==> src/rtl/vga_rx.sv <==
// Sync-edge driven VGA receiver: rebuilds pixel coordinates from hsync_n/vsync_n, emits tagged pixels and timing stats.
// Optional frame CRC over visible pixels is compiled in when VGA_RX_CRC_EN is defined.
module vga_rx #(
  parameter int H_VISIBLE = 640,
  parameter int H_BACK    = 48,
  parameter int H_TOTAL   = 800,
  parameter int V_VISIBLE = 480,
  parameter int V_BACK    = 33,
  parameter int V_TOTAL   = 525
) (
  input  logic       clk,
  input  logic       reset,
  input  logic       hsync_n,
  input  logic       vsync_n,
  input  logic [5:0] rgb,
  output logic       px_valid,
  output logic [9:0] px_x,
  output logic [9:0] px_y,
  output logic [5:0] px_rgb,
  output logic       px_sof,
  output logic       frame_done,
  output logic [9:0] line_len,
  output logic [9:0] frame_lines,
  output logic       locked,
  output logic [15:0] frame_crc
);

  localparam logic [9:0] H_LO  = 10'(H_BACK);
  localparam logic [9:0] H_HI  = 10'(H_BACK + H_VISIBLE);
  localparam logic [9:0] V_LO  = 10'(V_BACK);
  localparam logic [9:0] V_HI  = 10'(V_BACK + V_VISIBLE);
  localparam logic [9:0] H_TOT = 10'(H_TOTAL);
  localparam logic [9:0] V_TOT = 10'(V_TOTAL);
  localparam logic [9:0] SAT   = 10'h3FF;

  typedef enum logic [1:0] {SEEK, FRAME, DONE, WAIT} state_t;
  state_t state;

  logic       hs1, hs2, vs1, vs2;
  logic [5:0] rgb1;
  logic [9:0] hcnt, vcnt;
  logic [9:0] hcnt_cur, vcnt_cur, x_cur, y_cur;
  logic       hrise, vrise, vfall, emit;

  assign hrise = hs1 & ~hs2;
  assign vrise = vs1 & ~vs2;
  assign vfall = ~vs1 & vs2;

  // hcnt/vcnt hold the position of the previous stage-1 sample; *_cur is the one now in stage 1
  always_comb begin
    hcnt_cur = hrise ? 10'd0 : ((hcnt == SAT) ? hcnt : hcnt + 10'd1);
    vcnt_cur = vcnt;
    if (vrise)
      vcnt_cur = 10'd0;
    else if (hrise && vcnt != SAT)
      vcnt_cur = vcnt + 10'd1;
    x_cur = hcnt_cur - H_LO;
    y_cur = vcnt_cur - V_LO;
    emit  = (state == FRAME) && (hcnt_cur >= H_LO) && (hcnt_cur < H_HI) &&
            (vcnt_cur >= V_LO) && (vcnt_cur < V_HI);
  end

  always_ff @(posedge clk) begin
    if (reset) begin
      hs1 <= 1'b1; hs2 <= 1'b1; vs1 <= 1'b1; vs2 <= 1'b1;
      rgb1 <= '0; hcnt <= '0; vcnt <= '0;
      px_valid <= 1'b0; px_x <= '0; px_y <= '0; px_rgb <= '0; px_sof <= 1'b0;
      frame_done <= 1'b0; line_len <= '0; frame_lines <= '0; locked <= 1'b0;
      state <= SEEK;
    end else begin
      hs1 <= hsync_n; hs2 <= hs1;
      vs1 <= vsync_n; vs2 <= vs1;
      rgb1 <= rgb;
      hcnt <= hcnt_cur;
      vcnt <= vcnt_cur;
      if (hrise)
        line_len <= (hcnt == SAT) ? SAT : hcnt + 10'd1;
      px_valid <= emit;
      px_sof   <= emit && (x_cur == 10'd0) && (y_cur == 10'd0);
      if (emit) begin
        px_x   <= x_cur;
        px_y   <= y_cur;
        px_rgb <= rgb1;
      end
      frame_done <= 1'b0;
      case (state)
        SEEK: if (vrise) state <= FRAME;
        FRAME: begin
          // a counter pinned at full scale means a sync has gone missing
          if (hcnt_cur == SAT || vcnt_cur == SAT) begin
            state  <= SEEK;
            locked <= 1'b0;
          end else if (vfall) begin
            state <= DONE;
          end
        end
        DONE: begin
          frame_done  <= 1'b1;
          frame_lines <= vcnt;
          locked      <= (vcnt == V_TOT) && (line_len == H_TOT);
          state       <= WAIT;
        end
        default: if (vrise) state <= FRAME;
      endcase
    end
  end

`ifdef VGA_RX_CRC_EN
  logic [15:0] crc;

  function automatic logic [15:0] crc_byte(input logic [15:0] c, input logic [7:0] d);
    logic [15:0] r;
    r = c;
    for (int i = 7; i >= 0; i--)
      r = (r[15] ^ d[i]) ? ((r << 1) ^ 16'h1021) : (r << 1);
    return r;
  endfunction

  always_ff @(posedge clk) begin
    if (reset) begin
      crc       <= 16'hFFFF;
      frame_crc <= '0;
    end else begin
      if (vrise)
        crc <= 16'hFFFF;
      else if (emit)
        crc <= crc_byte(crc, {2'b00, rgb1});
      if (state == DONE)
        frame_crc <= crc;
    end
  end
`else
  assign frame_crc = 16'h0000;
`endif

endmodule

==> config.mk <==
export PLATFORM = asap7
export DESIGN_NAME = vga_rx
export DESIGN_NICKNAME = d
export VERILOG_FILES = /design/src/rtl/vga_rx.sv
export SDC_FILE = /design/constraint.sdc
export NUM_CORES = 1
export LEC_CHECK = 0
export BUFFER_PORTS_ARGS = -buffer_cell BUFx3_ASAP7_75t_R
export CELL_PAD_IN_SITES_DETAIL_PLACEMENT = 0
export CELL_PAD_IN_SITES_GLOBAL_PLACEMENT = 1
export CORE_MARGIN = 1.5
export CORE_UTILIZATION = 45
export CORNER = TC
export DETAILED_ROUTE_END_ITERATION = 8
export GPL_ROUTABILITY_DRIVEN = 0
export PLACE_DENSITY = 0.88
export SLEW_MARGIN = 20
export SYNTH_ARGS = -nofsm -noshare
export SYNTH_HDL_FRONTEND = slang
export SYNTH_SLANG_ARGS = --single-unit
==> constraint.sdc <==
# times in ps, capacitances in fF
create_clock -name clk -period 520 [get_ports clk]
set_clock_uncertainty 20 [all_clocks]
set_input_delay 0 -clock clk [delete_from_list [all_inputs] [get_ports clk]]
set_output_delay 0 -clock clk [all_outputs]
set_load 1 [all_outputs]
==> asap7_excerpts/config.mk <==
# From asap7/config.mk (excerpt)
# A value set with ?= is a default, which the design's own settings replace.
export DONT_USE_CELLS          = *x1p*_ASAP7* *xp*_ASAP7*
export DONT_USE_CELLS          += SDF* ICG*
export PLACE_DENSITY ?= 0.60
export MIN_ROUTING_LAYER       ?= M2
export MIN_CLK_ROUTING_LAYER   ?= M4
export MAX_ROUTING_LAYER       ?= M7
==> asap7_excerpts/tech.lef <==
# From asap7/lef/asap7_tech_1x_201209.lef (excerpt)
LAYER M2
  TYPE ROUTING ;
  DIRECTION HORIZONTAL ;
  WIDTH 0.018 ;
  PITCH 0.045 0.036 ;
END M2
LAYER M3
  TYPE ROUTING ;
  DIRECTION VERTICAL ;
  PITCH 0.036 ;
  WIDTH 0.018 ;
END M3
LAYER M4
  TYPE ROUTING ;
  DIRECTION HORIZONTAL ;
  PITCH 0.048 ;
  WIDTH 0.024 ;
END M4
LAYER M5
  TYPE ROUTING ;
  DIRECTION VERTICAL ;
  PITCH 0.048 ;
  WIDTH 0.024 ;
END M5
LAYER M6
  TYPE ROUTING ;
  DIRECTION HORIZONTAL ;
  PITCH 0.064 ;
  WIDTH 0.032 ;
END M6
LAYER M7
  TYPE ROUTING ;
  DIRECTION VERTICAL ;
  PITCH 0.064 ;
  WIDTH 0.032 ;
  TYPE ROUTING ;
  DIRECTION VERTICAL ;
END M7
# From asap7/lef/asap7sc7p5t_28_R_1x_220121a.lef (excerpt)
SITE asap7sc7p5t
  CLASS CORE ;
  SIZE 0.054 BY 0.270 ;
END asap7sc7p5t
==> asap7_excerpts/setRC.tcl <==
# From asap7/setRC.tcl (excerpt)
# Resistance in kohm and capacitance in fF, per um of wire. Final timing uses extracted values instead.
set_layer_rc -layer M2 -resistance 4.62311E-02 -capacitance 1.84542E-01
set_layer_rc -layer M3 -resistance 3.63251E-02 -capacitance 1.53955E-01
set_layer_rc -layer M4 -resistance 2.03083E-02 -capacitance 1.89434E-01
set_layer_rc -layer M5 -resistance 1.93005E-02 -capacitance 1.71593E-01
set_layer_rc -layer M6 -resistance 1.18619E-02 -capacitance 1.76146E-01
set_layer_rc -layer M7 -resistance 1.25311E-02 -capacitance 1.47030E-01
set_wire_rc -signal -resistance 3.23151E-02 -capacitance 1.73323E-01
set_wire_rc -clock -resistance 5.13971E-02 -capacitance 1.44549E-01
==> asap7_excerpts/cells.lib <==
/* Excerpt of the cell library that the flow read, with its values unchanged. It holds, for a
   selection of cell families, the type with the most instances after synthesis of the first run. It
   also covers part of the worst setup path after synthesis of the first run. Some of that path's
   arcs have their delay table, with only the index points near the path's slews and loads. The
   other tables are samples, cut to their first index points. All files have the units and
   conditions of the first. Other cells, attributes and tables are omitted. */
/* asap7/lib/NLDM/asap7sc7p5t_AO_RVT_TT_nldm_211120.lib.gz */
library (asap7sc7p5t_AO_RVT_TT_nldm_211120) {
  delay_model : table_lookup;
  capacitive_load_unit (1,ff);
  leakage_power_unit : "1pW";
  time_unit : "1ps";
  voltage_unit : "1V";
  nom_temperature : 25;
  nom_voltage : 0.7;
  operating_conditions (PVT_0P7V_25C) {
    process : 1;
    temperature : 25;
    voltage : 0.7;
  }
  lu_table_template (delay_template_7x7_x1) {
    variable_1 : input_net_transition;
    variable_2 : total_output_net_capacitance;
  }
  cell (AO21x2_ASAP7_75t_R) {
    area : 0.10206;
    pin (Y) {
      direction : output;
      function : "(A1 * A2) + (B)";
      timing () {
        related_pin : "A2";
        timing_sense : positive_unate;
        timing_type : combinational;
        cell_fall (delay_template_7x7_x1) {
          index_1 ("20, 40, 80");
          index_2 ("1.44, 2.88");
          values ( \
            "28.0026, 31.4617", \
            "33.9511, 37.398", \
            "42.598, 46.2892" \
          );
        }
      }
    }
    pin (A1) {
      direction : input;
      capacitance : 0.556339;
    }
    pin (A2) {
      direction : input;
      capacitance : 0.5718;
    }
    pin (B) {
      direction : input;
      capacitance : 0.572446;
    }
  }
}
/* asap7/lib/NLDM/asap7sc7p5t_INVBUF_RVT_TT_nldm_220122.lib.gz */
library (asap7sc7p5t_INVBUF_RVT_TT_nldm_211120) {
  lu_table_template (delay_template_7x7_x1) {
    variable_1 : input_net_transition;
    variable_2 : total_output_net_capacitance;
  }
  cell (BUFx2_ASAP7_75t_R) {
    area : 0.0729;
    leakage_power () {
      value : 136.426;
    }
    pin (Y) {
      direction : output;
      function : "A";
    }
    pin (A) {
      direction : input;
      capacitance : 0.534279;
    }
  }
  cell (BUFx3_ASAP7_75t_R) {
    area : 0.08748;
    pin (Y) {
      direction : output;
      function : "A";
      timing () {
        related_pin : "A";
        timing_sense : positive_unate;
        timing_type : combinational;
        cell_fall (delay_template_7x7_x1) {
          index_1 ("10, 20");
          index_2 ("1.44, 2.88, 5.76, 11.52, 23.04");
          values ( \
            "18.3329, 20.5664, 24.3236, 30.9962, 43.6936", \
            "22.0225, 24.2364, 27.9728, 34.4761, 47.1618" \
          );
        }
      }
    }
    pin (A) {
      direction : input;
      capacitance : 0.62959;
    }
  }
  cell (INVx1_ASAP7_75t_R) {
    area : 0.04374;
    leakage_power () {
      value : 51.1588;
    }
    pin (Y) {
      direction : output;
      function : "!A";
    }
    pin (A) {
      direction : input;
      capacitance : 0.619928;
    }
  }
}
/* asap7/lib/NLDM/asap7sc7p5t_OA_RVT_TT_nldm_211120.lib.gz */
library (asap7sc7p5t_OA_RVT_TT_nldm_211120) {
  cell (OA211x2_ASAP7_75t_R) {
    area : 0.11664;
    leakage_power () {
      value : 158.446;
    }
    pin (Y) {
      direction : output;
      function : "(A1 * B * C) + (A2 * B * C)";
    }
    pin (A1) {
      direction : input;
      capacitance : 0.488092;
    }
    pin (A2) {
      direction : input;
      capacitance : 0.516908;
    }
    pin (B) {
      direction : input;
      capacitance : 0.393812;
    }
    pin (C) {
      direction : input;
      capacitance : 0.404454;
    }
  }
}
/* asap7/lib/NLDM/asap7sc7p5t_SEQ_RVT_TT_nldm_220123.lib */
library (asap7sc7p5t_SEQ_RVT_TT_nldm_220123) {
  lu_table_template (delay_template_7x7) {
    variable_1 : input_net_transition;
    variable_2 : total_output_net_capacitance;
  }
  power_lut_template (passive_power_template_7x1) {
    variable_1 : input_transition_time;
  }
  cell (DFFHQNx1_ASAP7_75t_R) {
    area : 0.2916;
    leakage_power () {
      value : 229.737;
    }
    pin (QN) {
      direction : output;
      function : "IQN";
      timing () {
        related_pin : "CLK";
        timing_sense : non_unate;
        timing_type : rising_edge;
        cell_fall (delay_template_7x7) {
          index_1 ("5, 10");
          index_2 ("0.72, 1.44, 2.88");
          values ( \
            "45.3965, 50.6291, 58.9449", \
            "47.1353, 52.3665, 60.6831" \
          );
        }
      }
    }
    pin (CLK) {
      direction : input;
      capacitance : 0.474736;
      internal_power () {
        when : "(!D * !QN)";
        fall_power (passive_power_template_7x1) {
          index_1 ("5, 10, 20");
          values ( \
            "0.573837, 0.570405, 0.564506" \
          );
        }
      }
    }
    pin (D) {
      direction : input;
      capacitance : 0.558822;
    }
    ff (IQN,IQNN) {
      clocked_on : "CLK";
      next_state : "!D";
    }
  }
}
/* asap7/lib/NLDM/asap7sc7p5t_SIMPLE_RVT_TT_nldm_211120.lib.gz */
library (asap7sc7p5t_SIMPLE_RVT_TT_nldm_211120) {
  lu_table_template (delay_template_7x7_x1) {
    variable_1 : input_net_transition;
    variable_2 : total_output_net_capacitance;
  }
  cell (AND2x2_ASAP7_75t_R) {
    area : 0.08748;
    leakage_power () {
      value : 149.786;
    }
    pin (Y) {
      direction : output;
      function : "(A * B)";
    }
    pin (A) {
      direction : input;
      capacitance : 0.483326;
    }
    pin (B) {
      direction : input;
      capacitance : 0.526322;
    }
  }
  cell (AND3x2_ASAP7_75t_R) {
    area : 0.10206;
    pin (Y) {
      direction : output;
      function : "(A * B * C)";
      timing () {
        related_pin : "C";
        timing_sense : positive_unate;
        timing_type : combinational;
        cell_fall (delay_template_7x7_x1) {
          index_1 ("10, 20, 40");
          index_2 ("1.44, 2.88, 5.76");
          values ( \
            "19.4887, 22.4499, 27.6048", \
            "23.2296, 26.1804, 31.3764", \
            "29.616, 32.6338, 37.8482" \
          );
        }
      }
    }
    pin (A) {
      direction : input;
      capacitance : 0.590458;
    }
    pin (B) {
      direction : input;
      capacitance : 0.550805;
    }
    pin (C) {
      direction : input;
      capacitance : 0.584114;
    }
  }
  cell (OR5x1_ASAP7_75t_R) {
    area : 0.11664;
    pin (Y) {
      direction : output;
      function : "(A) + (B) + (C) + (D) + (E)";
      timing () {
        related_pin : "D";
        timing_sense : positive_unate;
        timing_type : combinational;
        cell_fall (delay_template_7x7_x1) {
          index_1 ("10, 20");
          index_2 ("0.72, 1.44, 2.88");
          values ( \
            "45.8259, 50.3696, 57.6235", \
            "47.8468, 52.3726, 59.6515" \
          );
        }
      }
    }
    pin (A) {
      direction : input;
      capacitance : 0.516661;
    }
    pin (B) {
      direction : input;
      capacitance : 0.469667;
    }
    pin (C) {
      direction : input;
      capacitance : 0.468006;
    }
    pin (D) {
      direction : input;
      capacitance : 0.468636;
    }
    pin (E) {
      direction : input;
      capacitance : 0.505944;
    }
  }
}
# [Word level (Yosys, flattened, before mapping)]
# Cells that the tools add are included.
[totals] regBits=82 output_inout_bits=66 word_cells=68
[op_classes] add_sub_neg=4 magnitude_cmp=4 n_eq_ne=10 muxes=12 bitwise_logic=6 reduce_logical=15
[op_table] op="$eq A10 B10 Y1 const B" n=5
[op_table] op="$mux W10" n=5
[op_table] op="$add A10 B1 Y10 const B" n=2
[op_table] op="$ge A10 B6 Y1 const B" n=2
[op_table] op="$logic_not A10 Y1" n=2
[op_table] op="$lt A10 B10 Y1 const B" n=2
[op_table] op="$sub A10 B6 Y10 const B" n=2
[op_table] op="$ne A10 B10 Y1 const B" n=1
[op_table] op="$logic_and A1 B1 Y1" n=8
[op_table] op="$mux W2" n=3
[op_table] op="$pmux W2 S2" n=1
[op_table] op="$reduce_and A2 Y1" n=2
[op_table] op="$and A1 B1 Y1" n=3
[op_table] op="$ne A3 B2 Y1 const B" n=1
[op_table] op="$not A1 Y1" n=3
[op_table] op="$reduce_bool A3 Y1" n=1
[op_table] op="$eq A2 B1 Y1 const B" n=1
[op_table] op="$eq A2 B2 Y1 const B" n=1
[op_table] op="$mux W1" n=2
[op_table] op="$ne A2 B1 Y1 const B" n=1
[op_table] op="$pmux W1 S2" n=1
[op_table] op="$reduce_bool A2 Y1" n=1
[op_table] op="$logic_or A1 B1 Y1" n=1

# [Logic depth before layout (Yosys ltp)]
# Gate-level depths: netlist of the first run.
[logic_depth] word_depth=10 depth_mapped=11

# [Worst setup path before layout of the first run]
# OpenSTA, ideal clock, no wires.
[synth_path] path_kind="reg2reg" start="register vcnt[3]" end="register px_x[5]" setup_ps=21.5 t_arrival_ps=399.6 required_time_ps=478.5 setup_slack_ps=78.9 path_stages_with_launch=12 path_cell_list="DFFHQNx1 BUFx6f OR5x1 BUFx3 OR3x1 OR4x1 AND3x2 OR5x1 AO21x2 BUFx3 OR3x1 AOI21x1"
[synth_between] elab_chain_cells=7 word_cells_on_any_way=9 classes_between="add/sub (1); order compare (2); eq/ne (1); mux (2); reduce/logical (3)"
[synth_rtl] element="from (decl)" line="41" text="logic [9:0] hcnt, vcnt;"
[synth_rtl] element="from (signal assigned)" line="75" text="vcnt <= vcnt_cur;"
[synth_rtl] element="parallel branches: the longest is 2 deep, another holds $add A10 B1 Y10"
[synth_rtl] element="$mux W10 *" line="55" text="else if (hrise && vcnt != SAT)"
[synth_rtl] element="$mux W10 *" line="53" text="if (vrise)"
[synth_rtl] element="$ge A10 B6 Y1" line="60" text="(vcnt_cur >= V_LO) && (vcnt_cur < V_HI);"
[synth_rtl] element="$logic_and A1 B1 Y1" line="59" text="emit = (state == FRAME) && (hcnt_cur >= H_LO) && (hcnt_cur < H_HI) &&"
[synth_rtl] element="$logic_and A1 B1 Y1 *" line="60"
[synth_rtl] element="to (signal assigned)" line="81" text="px_x <= x_cur;"
[synth_rtl] element="to (decl)" line="17" text="output logic [9:0] px_x,"
# Every way passes the cells marked *.
# A chain may end at the register's enable or synchronous reset.

# [Worst setup path in the final report of the first run]
[layout_path] start="register hcnt[1]" end="register px_x[6]"
[layout_between] elab_chain_cells=8 word_cells_on_any_way=11 classes_between="add/sub (2); order compare (2); eq/ne (1); mux (2); reduce/logical (4)"
[layout_rtl] element="from (decl)" line="41"
[layout_rtl] element="from (signal assigned)" line="74" text="hcnt <= hcnt_cur;"
[layout_rtl] element="$add A10 B1 Y10 / $eq A10 B10 Y1 (equally long branches)" line="51" text="hcnt_cur = hrise ? 10'd0 : ((hcnt == SAT) ? hcnt : hcnt + 10'd1);"
[layout_rtl] element="$mux W10 * (2 in series)" line="51"
[layout_rtl] element="$ge A10 B6 Y1" line="59"
[layout_rtl] element="$logic_and A1 B1 Y1 (3 in series)" line="59"
[layout_rtl] element="$logic_and A1 B1 Y1" line="60"
# Every way passes the cells marked *; elsewhere a longest branch is shown, timed or not.

# [Use of the excerpt's cells after synthesis of the first run]
[synth_cell_usage] cell="DFFHQNx1" n=82 total_area_um2=23.911
[synth_cell_usage] cell="INVx1" n=72 total_area_um2=3.149
[synth_cell_usage] cell="BUFx2" n=40 total_area_um2=2.916
[synth_cell_usage] cell="OA211x2" n=39 total_area_um2=4.549
[synth_cell_usage] cell="AND2x2" n=38 total_area_um2=3.324
[synth_cell_usage] cell="OR5x1" n=7 total_area_um2=0.816
[synth_cell_usage] cell="BUFx3" n=4 total_area_um2=0.350
[synth_cell_usage] cell="AND3x2" n=1 total_area_um2=0.102
[synth_cell_usage] cell="AO21x2" n=1 total_area_um2=0.102
[synth_cell_usage] cell="types not in the excerpt (24)" n=207 total_area_um2=21.535
[synth_cell_usage] cell="total" n=491 total_area_um2=60.755

# [Slew, load and delay along the worst setup path after synthesis of the first run]
# OpenSTA, ideal clock, no wires.
[synth_launch] path_kind="reg2reg" launch_clk_at_ps=0.0
[synth_path_arcs] cell="DFFHQNx1" arc="CLK -> QN" edge_in_out="rise -> fall" input_slew_ps=0.0 load_fF=1.20 cell_delay_ps=47.2 t_out_ps=47.2
[synth_path_arcs] cell="BUFx6f" arc="A -> Y" edge_in_out="fall -> fall" input_slew_ps=22.9 load_fF=6.07 cell_delay_ps=24.6 t_out_ps=71.7
[synth_path_arcs] cell="OR5x1" arc="D -> Y" edge_in_out="fall -> fall" input_slew_ps=11.9 load_fF=0.63 cell_delay_ps=45.6 t_out_ps=117.4
[synth_path_arcs] cell="BUFx3" arc="A -> Y" edge_in_out="fall -> fall" input_slew_ps=15.5 load_fF=5.33 cell_delay_ps=25.8 t_out_ps=143.1
[synth_path_arcs] cell="OR3x1" arc="C -> Y" edge_in_out="fall -> fall" input_slew_ps=16.6 load_fF=2.21 cell_delay_ps=37.2 t_out_ps=180.4
[synth_path_arcs] cell="OR4x1" arc="C -> Y" edge_in_out="fall -> fall" input_slew_ps=22.3 load_fF=1.72 cell_delay_ps=44.9 t_out_ps=225.2
[synth_path_arcs] cell="AND3x2" arc="C -> Y" edge_in_out="fall -> fall" input_slew_ps=21.2 load_fF=2.53 cell_delay_ps=25.8 t_out_ps=251.1
[synth_path_arcs] cell="OR5x1" arc="A -> Y" edge_in_out="fall -> fall" input_slew_ps=13.1 load_fF=1.53 cell_delay_ps=43.3 t_out_ps=294.3
[synth_path_arcs] cell="AO21x2" arc="A2 -> Y" edge_in_out="fall -> fall" input_slew_ps=22.3 load_fF=2.82 cell_delay_ps=32.0 t_out_ps=326.3
[synth_path_arcs] cell="BUFx3" arc="A -> Y" edge_in_out="fall -> fall" input_slew_ps=16.0 load_fF=7.76 cell_delay_ps=28.8 t_out_ps=355.1
[synth_path_arcs] cell="OR3x1" arc="B -> Y" edge_in_out="fall -> fall" input_slew_ps=21.9 load_fF=0.96 cell_delay_ps=32.6 t_out_ps=387.7
[synth_path_arcs] cell="AOI21x1" arc="A2 -> Y" edge_in_out="fall -> rise" input_slew_ps=13.7 load_fF=0.56 cell_delay_ps=11.9 t_out_ps=399.6
[synth_capture] t_arrival_ps=399.6 required_time_ps=478.5 setup_slack_ps=78.9

==> results of run 1 <==
-- cell type report --
class	instances	area share, %
clock inverter	3	0.724
sequential	82	33.0
tap	84	3.38
inverter	72	4.36
tie	16	0.965
clock buffer	13	3.36
timing repair buffer	114	12.9
multi-input combinational	289	41.3
-- cell usage after synthesis, types with 4 or more instances --
cell / number / area share [%]
AND4x1: 7 / 1.2
AND2x2: 38 / 5.5
AOI21x1: 15 / 2.9
OA21x2: 5 / 0.84
NOR2x1: 11 / 1.6
NAND2x1: 34 / 4.9
OR3x1: 19 / 2.7
XNOR2x2: 10 / 2.6
OR5x1: 7 / 1.3
AO21x1: 35 / 5.0
BUFx3: 4 / 0.58
OA211x2: 39 / 7.5
OAI21x1: 7 / 1.3
AND3x1: 16 / 2.3
AO221x1: 4 / 0.96
BUFx2: 40 / 4.8
DFFHQNx1: 82 / 39
INVx1: 72 / 5.2
AND5x1: 8 / 1.5
OR2x2: 8 / 1.2
OR4x1: 10 / 1.7
-- where the power goes --
| part | internal [µW] | switching, µW |
|---|---|---|
| registers | 193 | 3.94 |
| logic | 23.5 | 21.2 |
| clock network | 100 | 71.7 |
-- logic make-up (layout without fill, tap and decap cells) --
kind of cell	count (synthesis)	in the layout	synth area share (%)
and+or+nand+nor	164	164	25.4
buffers and inverters	119	202	11.2
AOI/OAI and AO/OA	113	113	20.8
DFF	82	82	39.4
xor gates and xnor gates	12	12	3.17
other	1	16	0.0720
-- state kept, by name, summed over array words and instances, names as in the netlist --
signal,cells
hs1,1
vs1,1
locked,1
vcnt,10
rgb1,6
hs2,1
vs2,1
hcnt,10
px_valid,1
px_rgb,6
state,2
px_sof,1
px_y,10
px_x,10
frame_done,1
frame_lines,10
line_len,10
-- metal layers --
metal / global-route usage, % / vias to the layer above / share of wire, %
M1: - / 1815 / -
M6: 0 / 0 / 0
M7: 0 / - / 0
M2: 16.6 / 2395 / 38
M3: 15.1 / 319 / 48
M5: 1.77 / 0 / 2.9
M4: 3.11 / 54 / 11
-- placed cells by master, fill, tap and decap left out, types with 2 or more instances in the layout --
cell type  count
AND2x2        38
AND3x1        16
AND4x1         7
AND5x1         8
AO211x2        2
AO21x1        35
AO221x1        4
AO32x1         2
AOI211x1       2
AOI21x1       15
BUFx2         45
BUFx24         3
BUFx3         68
BUFx4          9
DFFHQNx1      82
INVx1         71
INVx5          2
NAND2x1       34
NAND3x1        2
NOR2x1        11
NOR3x1         3
OA211x2       39
OA21x2         5
OAI21x1        7
OR2x2          8
OR3x1         19
OR4x1         10
OR5x1          7
TIELOx1       16
XNOR2x2       10
XOR2x2         2
-- worst min-delay path, cell delays in order --
cell and delay, ps:
BUFx2 15, BUFx2 17, BUFx2 17, BUFx3 16, BUFx2 17, AND2x2 17
BUFx2 18
-- per-stage QoR --
| stage | instance area, µm² | std cells |
|---|---|---|
| after floorplan | 61.4 | 506 |
| after global placement | 66.3 | 612 |
| after detailed placement | 66.3 | 612 |
| after CTS | 72.5 | 673 |
| after global routing | 72.5 | 673 |
| final | 72.5 | 673 |
-- final timing paths --
kind / to / depth (start not counted) / slack (ps) / start
max: px_x[6] / 8 / 38 / hcnt[1]
min reg2reg: vs2 / 1 / 37 / vs1
max reg2reg: px_x[6] / 8 / 38 / hcnt[1]
min: rgb1[1] / 7 / 13 / rgb[1]
==> metrics.md, run 1 <==
| Metric | Value |
|---|---|
| Post-CTS sizing | 0 |
| Pins Over Slew Limit | 0 |
| H-tree Lvls | 3 |
| Avg WL per Cell | 1.92 µm |
| # setup viols final | 0 |
| Num CTS Buffers | 9 |
| Final Net Count | 594 |
| Max cap viols | 0 |
| PD cells | 5700 nW/µm² |
| Worst-path clk slew | 27 ps |
| DRC errors left | 0 |
| Die W | 14.6 µm |
| Synthesized flop and latch total | 82 |
| FF+latch area | 23.9 µm² |
| Final cycle utilization of the critical path | 92.7% |
| CP Class | register to register |
| Core area | 131 µm² |
| Final WL | 1290 µm |
| Status | completed |
| Synth Cell Area | 60.8 µm² |
| Critical path's largest stage delay | 81 ps |
| Area Growth Syn to Fin | 19.4% |
| Ratio of cells with drive above 1 in the final layout | 40.4% |
| Final Worst Setup Slack | 37.8 ps |
| Number of synthesis warnings | 1 |
| Vias in the first global route | 4253 |
| CP Cell Sequence | OR4x1 -> OR3x1 -> OA211x2 -> AO21x1 -> AO221x1 -> AO21x2 -> OR3x1 -> OA211x2 |
| Most frequently used flop master after synthesis | DFFHQNx1 |
| Tightest hold margin | 12.7 ps |
| Hold-fix buffers, CTS | 45 |
| Post-detail-place hpwl | 942 µm |
| GRT overflow | 0 |
| Setup Fix Bufs, Post-CTS | 0 |
| Largest net degree at the start of global routing | 37 |
| Post-layout minimum cycle time | 482 ps |
| Post-synth cell types | 33 |
| Initial core utilization | 46.4% |
| GRT Total Usage | 7.54% |
| Deepest clock path buffer count | 2 |
| Die Span Y | 14.6 µm |
| Pre-CTS worst setup slack | 48.4 ps |
| Final core occ | 55.4% |
| ANT cells | 0 |
| Global-route wire length before repair | 2080 µm |
| Routed vias/inst | 6.81 |
| Critical Path Fanout Max | 22 |
| Ports | 76 |
| Worst path slowest cell | OR4x1 |
| Slew HR | 67.4% |
| Vias | 4583 |
| Final hold vios | 0 |
| Root buffer cell | BUFx4 |
| Worst path bufs/invs | 0 |
| TritonRoute pass-1 iters | 4 |
| CTS tree | built |
| VDD IR max | 2240 µV |
| Element type at the critical path end | register |
| Leak | 0.0738 µW |
| PortBufs | 59 |
| Critical path's top delay family | compound AO/OA/AOI/OAI gates |
| Mapped Cells | 491 |
| Ys async rst share | 0% |
| Path type of the worst min-delay path | primary input to register |
| # clock sinks | 82 |
| Row count | 42 |
| Startpoint type of the worst setup path | register |
| Unrepaired setup endpoints after global routing | false |
| Setup TNS Final | 0 ps |
| Post-synthesis average cell area | 0.124 µm² |
| Worst EP required | 561 ps |
| Fmax | 2070 MHz |
| ANT nets after route | 0 |
| Clock latency on the worst-skew pair | 66 ps |
| Area occupied by multi-input gates | 30.0 µm² |
| Routed wl M3 | 623 µm |
| M4 wire len | 141 µm |
| Wl on M2 | 486 µm |
| Sequential cell area fraction in the yosys report | 39.4% |
| Initial drt markers | 118 |
| Power Total | 414 µW |
| Fillers | 692 |
| Worst slew pin tran | 104 ps |
| Die Area | 214 µm² |
| WP data arrival | 523 ps |
Note: power is estimated with default switching activity, not from simulation.
==> run 2: changes to the inputs <==
CORE_UTILIZATION = 48   (was 45)
PLACE_DENSITY = 0.95   (was 0.88)
clock period = 578 ps   (was 520 ps; I/O delays follow)
==> run 2 against run 1 <==
Compared with the run above: power down 20%; first-iteration DRC count is 23% lower; final cell count down 1.9%; sequential power shrank 9.6%; combinational power down 14%; largest cell class unchanged; largest power group unchanged.
==> metrics.md, run 2 (synthesized netlist as in run 1, its figures left out) <==
| Metric | Value |
|---|---|
| Ratio of cells with drive above 1 in the final layout | 39.3% |
| Deepest clock path buffer count | 2 |
| Wl on M2 | 478 µm |
| Leak | 0.0707 µW |
| DRC errors left | 0 |
| CP Class | register to register |
| Post-layout minimum cycle time | 505 ps |
| GRT Total Usage | 7.50% |
| H-tree Lvls | 3 |
| Initial core utilization | 48.9% |
| Setup Fix Bufs, Post-CTS | 0 |
| Fillers | 660 |
| Die Area | 203 µm² |
| Tightest hold margin | 1.35 ps |
| Area Growth Syn to Fin | 16.0% |
| Final cycle utilization of the critical path | 87.4% |
| Status | completed |
| Row count | 41 |
| Vias in the first global route | 4223 |
| Pins Over Slew Limit | 0 |
| Routed vias/inst | 6.91 |
| Worst-path clk slew | 24 ps |
| Core area | 124 µm² |
| Setup TNS Final | 0 ps |
| Startpoint type of the worst setup path | register |
| WP data arrival | 543 ps |
| Routed wl M3 | 611 µm |
| Root buffer cell | BUFx4 |
| Num CTS Buffers | 9 |
| Initial drt markers | 91 |
| Area occupied by multi-input gates | 30.0 µm² |
| Commonest non-fill, non-tap cell in the layout | DFFHQNx1 |
| Vias | 4561 |
| FF+latch area | 23.9 µm² |
| Final Net Count | 583 |
| PortBufs | 59 |
| M4 wire len | 120 µm |
| Worst slew pin tran | 208 ps |
| VDD IR max | 3070 µV |
| Global-route wire length before repair | 2040 µm |
| Slew HR | 34.9% |
| Fmax | 1980 MHz |
| Avg WL per Cell | 1.89 µm |
| Power Total | 330 µW |
| Worst EP required | 616 ps |
| Post-detail-place hpwl | 921 µm |
| CTS tree | built |
| Post-CTS sizing | 0 |
| Clock latency on the worst-skew pair | 64 ps |
| Unrepaired setup endpoints after global routing | false |
| Largest net degree at the start of global routing | 67 |
| Element type at the critical path end | register |
| Most frequent cells in the layout | DFFHQNx1, INVx1, BUFx3 |
| GRT overflow | 0 |
| TritonRoute pass-1 iters | 4 |
| ANT nets after route | 0 |
| # clock sinks | 82 |
| Die Span Y | 14.3 µm |
| PD cells | 4680 nW/µm² |
| Die W | 14.3 µm |
| # setup viols final | 0 |
| ANT cells | 0 |
| Critical Path Fanout Max | 18 |
| Final hold vios | 0 |
| Path type of the worst min-delay path | primary input to register |
| Max cap viols | 0 |
| Ports | 76 |
| Final WL | 1250 µm |
==> run 2: cell types whose count changed in the layout (fill, tap and decap cells not counted), moves of 2 or more <==
cell    before  now
BUFx24       3    0
BUFx3       68   60
BUFx2       45   43
BUFx10       1    3
==> run 2: worst max-delay path, cell delays in order, from the launching register on <==
cell	delay (ps)
DFFHQNx1	84
OR4x1	84
OR3x1	54
OA211x2	49
AO21x1	24
AO221x1	36
AOI21x1	54
BUFx6f	42
NAND2x1	11
OA211x2	36
==> run 2: cell type report <==
class	instances	share of cell area, %
Clock buffer	14	2.44
Tie cell	16	0.993
Clock inverter	2	0.248
Inverter	72	4.49
Sequential cell	82	33.9
Multi-Input combinational cell	289	42.5
Timing Repair Buffer	103	12.0
Tap cell	82	3.39
==> run 2: final timing paths <==
check / depth (start not counted) / start / slack [ps] / to
setup / recovery: 9 / hcnt[0] / 73 / px_rgb[2]
hold / removal: 5 / reset / 1 / px_x[5]
setup reg to reg: 9 / hcnt[0] / 73 / px_rgb[2]
hold reg to reg: 1 / vs1 / 39 / vs2
==> run 2: timing repair <==
item	in CTS	in global routing
hold buffers	42	0
endpoints found under the hold margin	19	0
endpoints found under the setup margin	0	0
==> run 2: routing by layer <==
metal  part of all wire (%)  up-vias  track usage [%]
M7                        0        -                0
M6                        0        0                0
M5                      3.1        0             2.18
M4                      9.6       47             2.53
M3                       49      276             15.2
M2                       38     2445             16.6
M1                        -     1793                -
==> run 2: through the flow <==
step           setup WS (ps)  cells  util (%)  area, µm²
6_report                72.9    660      56.7       70.5
3_5_place_dp            81.5    602      52.7       65.5
3_3_place_gp            90.4    602      52.7       65.5
5_1_grt                 60.2    660      56.7       70.5
4_1_cts                 76.4    660      56.7       70.5
2_1_floorplan            137    506         -       61.4
==> run 2: where the power goes <==
part	switching, µW	internal [µW]	total [µW]
Clock	57.0	56.2	113
Combinational	18.2	20.4	38.7
Sequential	4.26	174	178
Total	79.4	251	330
==> run 3: changes to the inputs <==
CORE_MARGIN = 1   (was 1.5)
==> run 3 against run 2 <==
Compared with the run above: wire length fell by 1.8%; global-route usage increased by 1.3 points; die area fell by 14%; flip-flop and latch count did not move; count of clock-buffer cells in the layout is 2 higher; critical path depth is the same; worst setup slack worse by 0.15 ps; power is 2.4% lower; largest power group unchanged; non-clock buffer count up 3; design area hardly changed; combinational power hardly changed.
==> metrics.md, run 3 (synthesized netlist as in run 1, its figures left out) <==
| Metric | Value |
|---|---|
| Most used cell, CP | OR3x1 |
| PortBufs | 59 |
| GRT overflow | 0 |
| Ratio of cells with drive above 1 in the final layout | 39.6% |
| Setup TNS Final | 0 ps |
| Final Net Count | 586 |
| Post-detail-place hpwl | 883 µm |
| GRT Total Usage | 8.82% |
| Worst-path clk slew | 24 ps |
| ANT cells | 0 |
| Routed vias/inst | 6.80 |
| Root buffer cell | BUFx4 |
| TritonRoute pass-1 iters | 3 |
| CTS tree | built |
| H-tree Lvls | 3 |
| Worst path slowest cell | OR4x1 |
| Slew HR | 36.1% |
| Ports | 76 |
| Worst EP required | 611 ps |
| Vias in the first global route | 4323 |
| Leak | 0.0705 µW |
| Setup Fix Bufs, Post-CTS | 0 |
| Critical path's top delay family | simple AND/OR/NAND/NOR gates |
| Final cycle utilization of the critical path | 87.4% |
| Path type of the worst min-delay path | primary input to register |
| Vias | 4509 |
| Hold Startpoint | vsync_n |
| Final hold vios | 0 |
| Worst slew pin tran | 205 ps |
| Status | completed |
| PD cells | 4570 nW/µm² |
| Initial core utilization | 49.1% |
| Commonest non-fill, non-tap cell in the layout | DFFHQNx1 |
| DRC errors left | 0 |
| CP Class | register to register |
| Fillers | 673 |
| Initial drt markers | 114 |
| Min-Delay Path Depth | 6 |
| Avg WL per Cell | 1.85 µm |
| Final Non-Filler Cells | 663 |
| Pins Over Slew Limit | 0 |
| VDD IR max | 2340 µV |
| Deepest clock path buffer count | 2 |
| Most frequent cells in the layout | DFFHQNx1, INVx1, BUFx3 |
| Row count | 41 |
| Cell total after placement | 603 |
| WP data arrival | 539 ps |
| Worst r2r src | hcnt[0] |
| # setup viols final | 0 |
| Core area | 124 µm² |
| Post-layout minimum cycle time | 505 ps |
| Worst path bufs/invs | 1 |
| R2r setup slk | 73 ps |
| Num CTS Buffers | 9 |
| Die W | 13.3 µm |
| Element type at the critical path end | register |
| Critical Path Fanout Max | 22 |
| Largest net degree at the start of global routing | 67 |
| Final Worst Setup Slack | 72.7 ps |
| Pre-CTS worst setup slack | 90.2 ps |
| ANT nets after route | 0 |
| Reg2Reg Depth | 9 |
| # clock sinks | 82 |
| Startpoint type of the worst setup path | register |
| Clock latency on the worst-skew pair | 64 ps |
| Critical path's largest stage delay | 85 ps |
| Fmax | 1980 MHz |
| Area Growth Syn to Fin | 16.1% |
| Final WL | 1230 µm |
| Unrepaired setup endpoints after global routing | false |
| Max cap viols | 0 |
| Tightest hold margin | 4.07 ps |
| CP Cell Sequence | OR4x1 -> OR3x1 -> OA211x2 -> AO21x1 -> AO221x1 -> AO21x2 -> OR3x1 -> AOI21x1 -> BUFx2 |
| Die Span Y | 13.3 µm |
| Global-route wire length before repair | 2010 µm |
| Die Area | 176 µm² |
| Hold Path End | vs1 |
| Worst reg2reg endpoint | px_x[5] |
run 3: worst min-delay path, delay by kind of cell:
kind / cells / cell delay, ps
and+or+nand+nor: 1 / 21
buffers and inverters: 5 / 83
run 3: through the flow:
stage	power, µW	area, µm²	util (%)
after global placement	219	65.6	53.0
final	322	70.5	57.0
after floorplan	213	61.4	-
after CTS	323	70.5	57.0
after detailed placement	219	65.6	53.0
after global routing	331	70.5	57.0
run 3: worst max-delay path by stage:
stage / slack, ps / to / startpoint / depth (start not counted)
floorplan: 137 / px_x[5] / vcnt[3] / 11
global placement: 98 / px_y[1] / hcnt[0] / 8
finish: 73 / px_x[5] / hcnt[0] / 9
global route: 60 / px_x[5] / hcnt[0] / 9
detailed placement: 90 / px_y[1] / hcnt[0] / 8
CTS: 78 / px_x[5] / hcnt[0] / 9
run 3: power by group:
| part | total, µW | switching, µW | internal [µW] |
|---|---|---|---|
| sequential | 178 | 4.28 | 174 |
| clock | 105 | 55.0 | 49.9 |
| combinational | 38.9 | 18.3 | 20.6 |
| total | 322 | 77.5 | 244 |
run 3: metal layers:
| layer | routed length [µm] | global-route usage, % | up-vias |
|---|---|---|---|
| M7 | 0 | 0 | - |
| M6 | 0 | 0 | 0 |
| M5 | 50 | 3.52 | 0 |
| M4 | 116 | 2.61 | 53 |
| M3 | 594 | 17.7 | 283 |
| M2 | 466 | 19.4 | 2374 |
| M1 | - | - | 1799 |
run 3: area by class of cell:
type,count,area (µm²),area share [%]
flip-flops and latches,82,23.9,33.9
multi-input cells,289,30.0,42.5
inverters,72,3.16,4.49
clock buffers,16,1.74,2.46
tie cells,16,0.700,0.993
well taps,82,2.39,3.39
repair buffers,106,8.63,12.2
run 3: repair_timing:
action                    4_1_cts  5_1_grt
hold endpoints to repair       19        0
gates resized for setup         0        0
hold buffers                   44        0
